--- config.mk ---
export PLATFORM = ihp-sg13g2
export DESIGN_NAME = acc_stack
export DESIGN_NICKNAME = d
export VERILOG_FILES = /design/src/rtl/acc_stack.sv
export SDC_FILE = /design/constraint.sdc
export NUM_CORES = 1
export LEC_CHECK = 0
export BUFFER_PORTS_ARGS = -buffer_cell sg13g2_buf_4
export CAP_MARGIN = 0
export CORE_UTILIZATION = 60
export CTS_BUF_LIST = sg13g2_buf_16
export CTS_CLUSTER_DIAMETER = 200
export DETAILED_ROUTE_END_ITERATION = 16
export PLACE_DENSITY = 0.87
export SLEW_MARGIN = 20
export SYNTH_ARGS = -nofsm -noshare
export SYNTH_HDL_FRONTEND = slang
export SYNTH_SLANG_ARGS = --single-unit
--- constraint.sdc ---
create_clock -name CLK -period 1.9 [get_ports CLK]
set_input_delay 0.285 -clock CLK [delete_from_list [all_inputs] [get_ports CLK]]
set_output_delay 0.285 -clock CLK [all_outputs]
set_load 0.005 [all_outputs]
--- src/rtl/acc_stack.sv ---
// acc_stack: N-source mux into a live accumulator backed by a DEPTH-entry LIFO save stack.
// Define ACC_ADD_EN to add the add_ctrl port (LOAD/PUSH accumulate acc+sel instead of load).
module acc_stack #(
  parameter int WIDTH = 8,
  parameter int NSRC  = 4,
  parameter int DEPTH = 4
) (
  input  logic                       CLK,
  input  logic                       RST,
  input  logic [NSRC*WIDTH-1:0]      data_in,
  input  logic [$clog2(NSRC)-1:0]    data_ctrl,
  input  logic [1:0]                 op,
  input  logic                       accwrite_ctrl,
`ifdef ACC_ADD_EN
  input  logic                       add_ctrl,
`endif
  output logic [WIDTH-1:0]           acc_out,
  output logic [$clog2(DEPTH+1)-1:0] depth_out,
  output logic                       full,
  output logic                       empty,
  output logic                       err
);
  localparam int DW = $clog2(DEPTH + 1);
  localparam int AW = DEPTH > 1 ? $clog2(DEPTH) : 1;
  logic [WIDTH-1:0] stack [DEPTH];
  logic [WIDTH-1:0] sel, nv;
  logic [DW-1:0] dm1;
  logic do_load, do_push, do_pop;
  always_comb begin
    sel = 32'(data_ctrl) < NSRC ? data_in[32'(data_ctrl)*WIDTH +: WIDTH] : data_in[WIDTH-1:0];
`ifdef ACC_ADD_EN
    nv = add_ctrl ? acc_out + sel : sel;
`else
    nv = sel;
`endif
    dm1 = depth_out - 1'b1;
    do_load = accwrite_ctrl && op == 2'b01;
    do_push = accwrite_ctrl && op == 2'b10;
    do_pop = accwrite_ctrl && op == 2'b11;
  end
  assign full = depth_out == DW'(DEPTH);
  assign empty = depth_out == '0;
  always_ff @(posedge CLK) begin
    if (RST) begin
      acc_out <= '0;
      depth_out <= '0;
      err <= 1'b0;
    end else begin
      if (do_load) acc_out <= nv;
      if (do_push && full) err <= 1'b1;
      if (do_push && !full) begin
        acc_out <= nv;
        depth_out <= depth_out + 1'b1;
      end
      if (do_pop && empty) err <= 1'b1;
      if (do_pop && !empty) begin
        acc_out <= stack[dm1[AW-1:0]];
        depth_out <= dm1;
      end
    end
  end
  // Entries above depth are never read, so the stack array needs no reset.
  always_ff @(posedge CLK) begin
    if (!RST && do_push && !full) stack[depth_out[AW-1:0]] <= acc_out;
  end
endmodule

==> results of run 1 <==
-- layer usage --
metal	wire length, um	up-vias
Metal2	4860	869
Metal1	-	936
Metal5	0	-
Metal4	149	0
Metal3	3950	28
-- critical path: cells and delay by family, from the launching register on --
kind	cells	cell delay [ns]
simple gates	4	0.57
buf+inv	2	0.43
flops	1	0.27
-- worst max path at each step --
stage	startpoint	endpoint	slack, ns	cells after the start
global route	depth_out[1]	acc_out[5]	0.36	6
floorplan	data_ctrl[1]	acc_out[5]	0.83	5
finish	depth_out[1]	acc_out[3]	0.49	6
CTS	depth_out[0]	stack[3][0]	0.51	3
global placement	op[1]	stack[2][5]	0.41	5
detailed placement	accwrite_ctrl	stack[2][5]	0.36	5
-- area by class of cell --
| class | count | area share (%) |
|---|---|---|
| tie | 44 | 5.53 |
| sequential | 44 | 37.3 |
| inverter | 4 | 0.597 |
| clock buffer | 9 | 7.07 |
| timing repair buffer | 66 | 14.8 |
| clock inverter | 4 | 0.377 |
| multi-input combinational | 126 | 34.3 |
-- cells by family (layout without fill, tap and decap cells) --
family | count (synthesis) | after routing | share of synthesized area (%)
AND/OR/NAND/NOR | 52 | 52 | 12.3
multiplexers | 48 | 48 | 26.9
flip-flops | 44 | 44 | 48.7
AO/OA/AOI/OAI | 25 | 25 | 5.25
buffers and inverters | 22 | 83 | 6.32
other | 1 | 44 | 0.164
XOR/XNOR | 1 | 1 | 0.328
-- per-stage QoR --
stage | setup WS (ns) | cell area (sq um) | instances | total power (W) | hold WS [ns]
5_1_grt | 0.360 | 5780 | 297 | 0.00262 | 0.271
3_5_place_dp | 0.361 | 5350 | 284 | 0.00158 | 0.309
4_1_cts | 0.510 | 5780 | 297 | 0.00257 | 0.270
2_1_floorplan | 0.831 | 4730 | 236 | 0.00149 | 0.289
6_report | 0.486 | 5780 | 297 | 0.00256 | 0.284
3_3_place_gp | 0.405 | 5350 | 284 | 0.00157 | 0.297
-- flip-flops by register name, indices dropped and copies added, names as in the netlist --
name	count
stack	32
acc_out	8
err	1
depth_out	3
-- synthesized netlist by cell type (2+ instances only) --
library cell  number
nor3_1             9
nor2_1             6
or2_1              2
buf_4              9
nand3_1           12
and4_1            10
o21ai_1           11
buf_1              2
a21oi_1           12
nand3b_1           2
mux4_1            16
nand2_2            2
buf_2              6
nand2_1            2
dfrbpq_1          44
mux2_1            32
inv_1              3
-- layout by cell type (no fill, tap or decap), types with 6 or more instances in the layout --
cell type,synthesis,routed
a21oi_1,12,12
mux4_1,16,16
mux2_1,32,32
o21ai_1,11,11
nor3_1,9,9
tiehi,1,44
dfrbpq_1,44,44
inv_1,3,7
buf_4,9,52
and4_1,10,10
nor2_1,6,6
buf_16,1,9
nand3_1,12,12
buf_1,2,14
-- power breakdown --
part	switching, W	internal [W]
logic	0.0000810	0.000128
clock network	0.000292	0.000694
registers	0.0000345	0.00133
total	0.000408	0.00216
==> flow_summary_export.csv, run 1 <==
group,metric,value,unit
global_routing,grt_pass1_wl,13900,um
routing,drt_iter0_markers,89,
yosys,synth_top_cell_by_area,"dfrbpq_1",
power_and_ir_drop,p_leak,132,nW
sta,worst_pin_slew,0.572,ns
sta,fmax,707,MHz
cts,numCtsBuffers,9,
die,nWellTaps,0,
setup_path,reg2reg_from,"depth_out[1]",
yosys,synth_seq_area_share,48.7,%
cells_and_area,nets,334,
sta,setup_viol,0,
routing,firstDrtPassIters,4,
cells_and_area,multiInputGateArea,1980,sq um
cts,path_clk_slew,0.02,ns
routing,wire_per_inst,30.2,um
global_routing,antenna_found_initial,0,
die,rows,22,
cts,tritoncts,"built",
die,start_util,62.2,%
cts,clk_path_buf_depth,2,
global_routing,metal3_usage,14.2,%
global_routing,grt_pass1_vias,1959,
global_routing,globalRoutemetal2Util,22.6,%
cts,htree_levels,3,
min_path,min_from,"RST",
cells_and_area,fillCellCount,256,
die,dieWidth,121,um
cts,clock_latency,0.16,ns
power_and_ir_drop,pwr_density_cell,444,nW/um^2
setup_path,worstRegToRegCells,6,
sta,max_slew_margin,77.2,%
cells_and_area,layout-drive-gt1-share,22.2,%
min_path,whs_endpoint,"depth_out[0]",
routing,drcViolationCount,0,
global_routing,gr-usage-all-layers,8.97,%
die,coreArea,7110,sq um
global_routing,metal4_usage,0,%
setup_path,cp-start-kind,"flop",
cts,postCtsHoldBufs,0,
cells_and_area,seq_area,2160,sq um
yosys,yosys-top-cells-area,"dfrbpq_1 49%, mux4_1 14%, mux2_1 13%",
min_path,min_path_cells,2,
sta,fin_worst_skew,0.00326,ns
place,gp_congestion,0.563,
yosys,postSynthCellCount,193,
sta,report.final.slew_viol_count,0,
routing,drt-total-wl,8960,um
cts,cts_setup_buffers,0,
yosys,synth_ff_type,"dfrbpq_1",
die,pin_count,53,
cells_and_area,n_antenna_cell,0,
yosys,synth_seq_cells,44,
setup_path,path_cells,"buf_1 -> or3_1 -> buf_1 -> nand3_1 -> and4_1 -> nor3_1",
setup_path,crit_type,"reg -> reg",
routing,ant_nets,0,
place,port_buffers,52,
sta,fanout_violations,0,
global_routing,gr-total-overflow,0,
cells_and_area,utilization,81.3,%
flow_run,cap_viol_max_count,0,
sta,rsz0062_at_grt,"false",
routing,vias,1833,
routing,via_per_inst,6.17,
yosys,yosys.area.top_type_share,48.7,%
sta,min_period,1.41,ns
min_path,hold_path.class,"in -> reg",
die,dieHeight,121,um
outcome,status,"completed",
global_routing,grt_max_degree,9,
cts,cts_resized,0,
setup_path,slowest_delay,0.27,ns
power_and_ir_drop,peakVddDrop,5.10,mV
sta,final.setup.tns,0,ns
die,die_area,14600,sq um
sta,post-route-period-util,74.4,%
yosys,syn_area_per_cell,22.9,sq um
cts,cts-root-buf,"buf_16",
sta,hold_viol,0,
cells_and_area,area_delta_synth_final,30.6,%
global_routing,gr-max-usage-layer,"Metal2",
cts,cts_sinks,44,
setup_path,path_common_cell,"buf_1",
place,place_hpwl,6620,um
setup_path,end_kind,"flop",
setup_path,slowest_stage,"dfrbpq_1",
setup_path,arrival,1.44,ns
setup_path,reg2reg_slack,0.49,ns
setup_path,crit_fanout,8,
yosys,synth_cell_types,30,
setup_path,r2r_end,"acc_out[3]",
setup_path,crit_required,1.93,ns
yosys,yosysWarnings,1,
yosys,syn-cell-area,4420,sq um
(Power assumes the default switching activity.)
==> run 2: changes to the inputs <==
Settings changed: CORE_UTILIZATION 60 to 50, PLACE_DENSITY 0.87 to 0.77.
Clock period 1.9 ns to 1.15 ns, I/O delays scaled along.
==> run 2 against run 1 <==
  * Register-to-register slack got worse by 0.42 ns
  * Cell area rose by 1.8%
  * First-iteration DRC count rose by 10%
  * Via count fell by 2.8%
  * Worst hold slack got worse by 0.12 ns
  * Maximum frequency rose by 31%
  * Non-clock buffer count rose by 12
  * Sequential share of layout area fell by 0.66 points
  * Critical path type unchanged
  * Largest power group unchanged
==> flow_summary_export.csv, run 2 (same netlist as run 1, synthesis figures left out) <==
group,metric,value,unit
outcome,status,"completed",
routing,wire_per_inst,27.9,um
die,pin_count,53,
min_path,min_path_cells,2,
global_routing,grt_max_degree,9,
cts,postCtsHoldBufs,0,
routing,drcViolationCount,0,
place,placed_area,5450,sq um
min_path,min_from,"RST",
global_routing,antenna_found_initial,0,
global_routing,grt_pass1_vias,1883,
die,die_area,16700,sq um
sta,whs,0.167,ns
setup_path,reg2reg_from,"depth_out[0]",
cells_and_area,layout-drive-gt1-share,23.3,%
place,place_hpwl,6900,um
power_and_ir_drop,p_leak,207,nW
cells_and_area,final_common_cell,"buf_4",
min_path,whs_endpoint,"depth_out[0]",
routing,ant_nets,0,
setup_path,reg2reg_slack,0.07,ns
setup_path,r2r_end,"acc_out[1]",
global_routing,grt_pass1_wl,13200,um
setup_path,crit_fanout,8,
sta,fmax,924,MHz
cts,numCtsBuffers,9,
sta,fanout_violations,0,
sta,min_period,1.08,ns
setup_path,crit_type,"reg -> reg",
sta,final.setup.tns,0,ns
cells_and_area,n_antenna_cell,0,
setup_path,arrival,1.11,ns
cts,clock_latency,0.16,ns
cells_and_area,final_cell_mix,"53 x buf_4, 44 x dfrbpq_1, 44 x tiehi, 32 x mux2_1, 20 x buf_1",
setup_path,worstRegToRegCells,5,
setup_path,path_cells,"or3_1 -> buf_1 -> nand3_1 -> and4_1 -> nor3_1",
sta,setup_viol,0,
die,nWellTaps,0,
cts,htree_levels,3,
sta,rsz0062_at_grt,"false",
sta,worst_pin_slew,0.203,ns
cts,cts_setup_buffers,0,
cells_and_area,area_delta_synth_final,33.0,%
routing,drt_iter0_markers,98,
place,gp_congestion,0.559,
cells_and_area,utilization,69.2,%
flow_run,cap_viol_max_count,0,
setup_path,end_kind,"flop",
cts,cts_resized,0,
die,dieHeight,129,um
sta,max_slew_margin,91.9,%
routing,firstDrtPassIters,4,
cells_and_area,final_cells,309,
power_and_ir_drop,pwr_density_cell,718,nW/um^2
min_path,hold_path.class,"in -> reg",
setup_path,cp-start-kind,"flop",
cells_and_area,nets,346,
cts,path_clk_slew,0.02,ns
setup_path,crit_required,1.18,ns
sta,post-route-period-util,94.1,%
setup_path,slowest_delay,0.22,ns
cts,cts_sinks,44,
place,placed_cells,296,
die,dieWidth,129,um
die,start_util,52.1,%
global_routing,gr-total-overflow,0,
cts,tritoncts,"built",
sta,hold_viol,0,
cts,clk_path_buf_depth,2,
die,coreArea,8490,sq um
die,rows,24,
routing,via_per_inst,5.76,
global_routing,gr-usage-all-layers,7.57,%
sta,fin_worst_skew,0.00203,ns
cts,cts-root-buf,"buf_16",
cells_and_area,largest_reg_flops,32,
cells_and_area,fillCellCount,398,
place,port_buffers,52,
routing,vias,1781,
sta,report.final.slew_viol_count,0,
cells_and_area,final_area,5880,sq um
power_and_ir_drop,peakVddDrop,8.76,mV
routing,drt-total-wl,8610,um
setup_path,slowest_stage,"dfrbpq_1",
==> run 2: changes by cell type in the layout (fill, tap and decap cells not counted), sizes merged <==
| cell | change |
|---|---|
| buf | +12 |
==> run 2: report_power, final <==
part	internal, W	switching (W)
clock	0.00115	0.000470
combinational	0.000214	0.000139
sequential	0.00220	0.0000480
==> run 2: stage by stage <==
step	setup WS, ns	power (W)
4_1_cts	0.0856	0.00424
3_5_place_dp	0.0936	0.00262
5_1_grt	0.00642	0.00434
3_3_place_gp	0.0881	0.00261
6_report	0.0675	0.00422
2_1_floorplan	0.152	0.00246
==> run 2: final cells by class <==
type	instances	area, sq um	area share [%]
Sequential cell	44	2160	36.7
Multi-Input combinational cell	126	1980	33.7
Timing Repair Buffer	78	960	16.3
Clock buffer	9	408	6.94
Tie cell	44	319	5.43
Inverter	4	34.5	0.586
Clock inverter	4	21.8	0.370
==> run 2: worst max-delay path: cells and delay by family (launching register included) <==
| family | cells | cell delay, ns |
|---|---|---|
| and+or+nand+nor | 4 | 0.50 |
| DFF | 1 | 0.22 |
| buffers and inverters | 1 | 0.22 |
==> run 2: worst max path at each step <==
stage          cells after the start          end         start
6_report                           5   acc_out[1]  depth_out[0]
4_1_cts                            5   acc_out[4]  depth_out[0]
5_1_grt                            5  stack[1][3]  depth_out[1]
2_1_floorplan                      6   acc_out[5]  depth_out[0]
3_3_place_gp                       5   acc_out[4]  depth_out[0]
3_5_place_dp                       5   acc_out[4]  depth_out[0]
==> run 2: per-layer routing <==
metal,vias up,wire length (um),global-route usage [%]
Metal3,41,3680,11.6
Metal2,774,4680,19.6
Metal4,2,216,0
Metal5,-,26,0
Metal1,964,-,-
==> run 3: changes to the inputs <==
Settings changed: CTS_BUF_LIST sg13g2_buf_16 to sg13g2_buf_4 sg13g2_buf_8 sg13g2_buf_16, MAX_ROUTING_LAYER set to Metal4.
==> run 3 against run 2 <==
  * Via count is 0.62% lower
  * Combinational power about the same
  * Critical path depth unchanged
  * Clock-buffer cell count did not move
  * Worst hold slack got worse by 0.071 ns
  * Register-to-register slack hardly changed
  * Clock skew about the same
==> flow_summary_export.csv, run 3 (same netlist as run 1, synthesis figures left out) <==
group,metric,value,unit
cts,cts-root-buf,"buf_4",
power_and_ir_drop,pwr_density_cell,575,nW/um^2
min_path,whs_endpoint,"depth_out[0]",
die,coreArea,8490,sq um
setup_path,cp-start-kind,"flop",
setup_path,crit_type,"reg -> reg",
sta,max_slew_margin,91.6,%
sta,min_period,1.07,ns
routing,drt-total-wl,8640,um
sta,post-route-period-util,93.1,%
cells_and_area,largest_reg_flops,32,
setup_path,arrival,1.17,ns
sta,hold_viol,0,
setup_path,crit_fanout,8,
global_routing,grt_pass1_wl,13100,um
cts,postCtsHoldBufs,0,
place,place_hpwl,6900,um
flow_run,cap_viol_max_count,0,
cells_and_area,n_antenna_cell,0,
cts,numCtsBuffers,9,
outcome,status,"completed",
sta,rsz0062_at_grt,"false",
setup_path,r2r_end,"acc_out[4]",
die,dieHeight,129,um
cells_and_area,area_delta_synth_final,26.7,%
cts,cts_setup_buffers,0,
cts,clk_path_buf_depth,2,
setup_path,worstRegToRegCells,5,
place,port_buffers,52,
cts,clock_latency,0.23,ns
cts,path_clk_slew,0.04,ns
sta,fmax,934,MHz
setup_path,reg2reg_from,"depth_out[0]",
power_and_ir_drop,p_int,0.00270,W
cells_and_area,final_cell_mix,"62 x buf_4, 44 x dfrbpq_1, 44 x tiehi, 32 x mux2_1, 19 x buf_1",
power_and_ir_drop,peakVddDrop,5.09,mV
die,rows,24,
cells_and_area,nets,346,
cts,cts_resized,0,
cts,tritoncts,"built",
cells_and_area,layout-drive-gt1-share,23.6,%
min_path,min_from,"RST",
routing,wire_per_inst,28.0,um
routing,vias,1770,
sta,final.setup.tns,0,ns
cts,cts_sinks,44,
cells_and_area,utilization,66.0,%
die,start_util,52.1,%
place,gp_congestion,0.701,
power_and_ir_drop,clkPwrFrac,19.5,%
setup_path,reg2reg_slack,0.08,ns
sta,fanout_violations,0,
power_and_ir_drop,seqPwrFrac,69.5,%
power_and_ir_drop,pwr-share-comb,10.9,%
power_and_ir_drop,p_leak,215,nW
die,die_area,16700,sq um
sta,fin_worst_skew,0.00236,ns
setup_path,end_kind,"flop",
routing,drt_iter0_markers,94,
min_path,min_path_cells,2,
global_routing,gr-usage-all-layers,10.4,%
global_routing,antenna_found_initial,0,
die,pin_count,53,
power_and_ir_drop,swShare,16.0,%
routing,firstDrtPassIters,6,
sta,setup_viol,0,
global_routing,grt_pass1_vias,1908,
routing,ant_nets,0,
power_and_ir_drop,p_switching,0.000516,W
die,dieWidth,129,um
cts,htree_levels,3,
routing,via_per_inst,5.73,
min_path,hold_path.class,"in -> reg",
global_routing,gr-total-overflow,0,
die,nWellTaps,0,
sta,worst_pin_slew,0.210,ns
global_routing,grt_max_degree,9,
sta,report.final.slew_viol_count,0,
setup_path,crit_required,1.25,ns
cells_and_area,final_common_cell,"buf_4",
routing,drcViolationCount,0,
run 3: cell count changes in the layout (fill, tap and decap cells not counted):
cell / before / now
buf_1: 20 / 19
buf_16: 9 / 0
buf_2: 5 / 6
buf_4: 53 / 62
run 3: worst max-delay path by stage:
| stage | cells after the start | slack (ns) | endpoint | startpoint |
|---|---|---|---|---|
| 6_report | 5 | 0.08 | acc_out[4] | depth_out[0] |
| 5_1_grt | 5 | 0.003 | stack[1][3] | depth_out[1] |
| 4_1_cts | 5 | 0.07 | acc_out[4] | depth_out[0] |
| 3_5_place_dp | 5 | 0.09 | acc_out[4] | depth_out[0] |
| 3_3_place_gp | 5 | 0.09 | acc_out[4] | depth_out[0] |
| 2_1_floorplan | 6 | 0.15 | acc_out[5] | depth_out[0] |
run 3: area by class of cell:
type	count	area, sq um
Clock buffer	9	131
Clock inverter	4	21.8
Fill cell	421	2890
Inverter	4	34.5
Multi-Input combinational cell	126	1980
Sequential cell	44	2160
Tie cell	44	319
Timing Repair Buffer	78	962
run 3: layer usage:
layer / global-route usage (%) / wire length, um / share of wire (%)
Metal5: - / 0 / 0
Metal4: 0 / 132 / 1.5
Metal3: 11.6 / 3770 / 44
Metal2: 19.3 / 4740 / 55
run 3: power groups by stage:
stage	clock network, W	registers (W)	logic [W]
floorplan	0	0.00225	0.000212
global placement	0	0.00227	0.000342
detailed placement	0	0.00227	0.000349
CTS	0.000648	0.00224	0.000351
global route	0.000709	0.00225	0.000384
finish	0.000628	0.00224	0.000353
run 3: metrics by stage:
step           setup slack, ns  cell area (sq um)  total power (W)  instances  hold WS, ns
2_1_floorplan            0.152               4730          0.00246        236        0.231
3_3_place_gp            0.0881               5450          0.00261        296        0.296
6_report                0.0789               5600          0.00322        309       0.0954
4_1_cts                 0.0743               5600          0.00324        309       0.0865
3_5_place_dp            0.0936               5450          0.00262        296        0.304
5_1_grt                0.00285               5600          0.00334        309       0.0804
run 3: critical path: stages (launching register included):
cell and delay [ns]:
dfrbpq_1 0.22, buf_2 0.20, mux4_1 0.27, nand3_1 0.05, and4_1 0.16, nor3_1 0.04
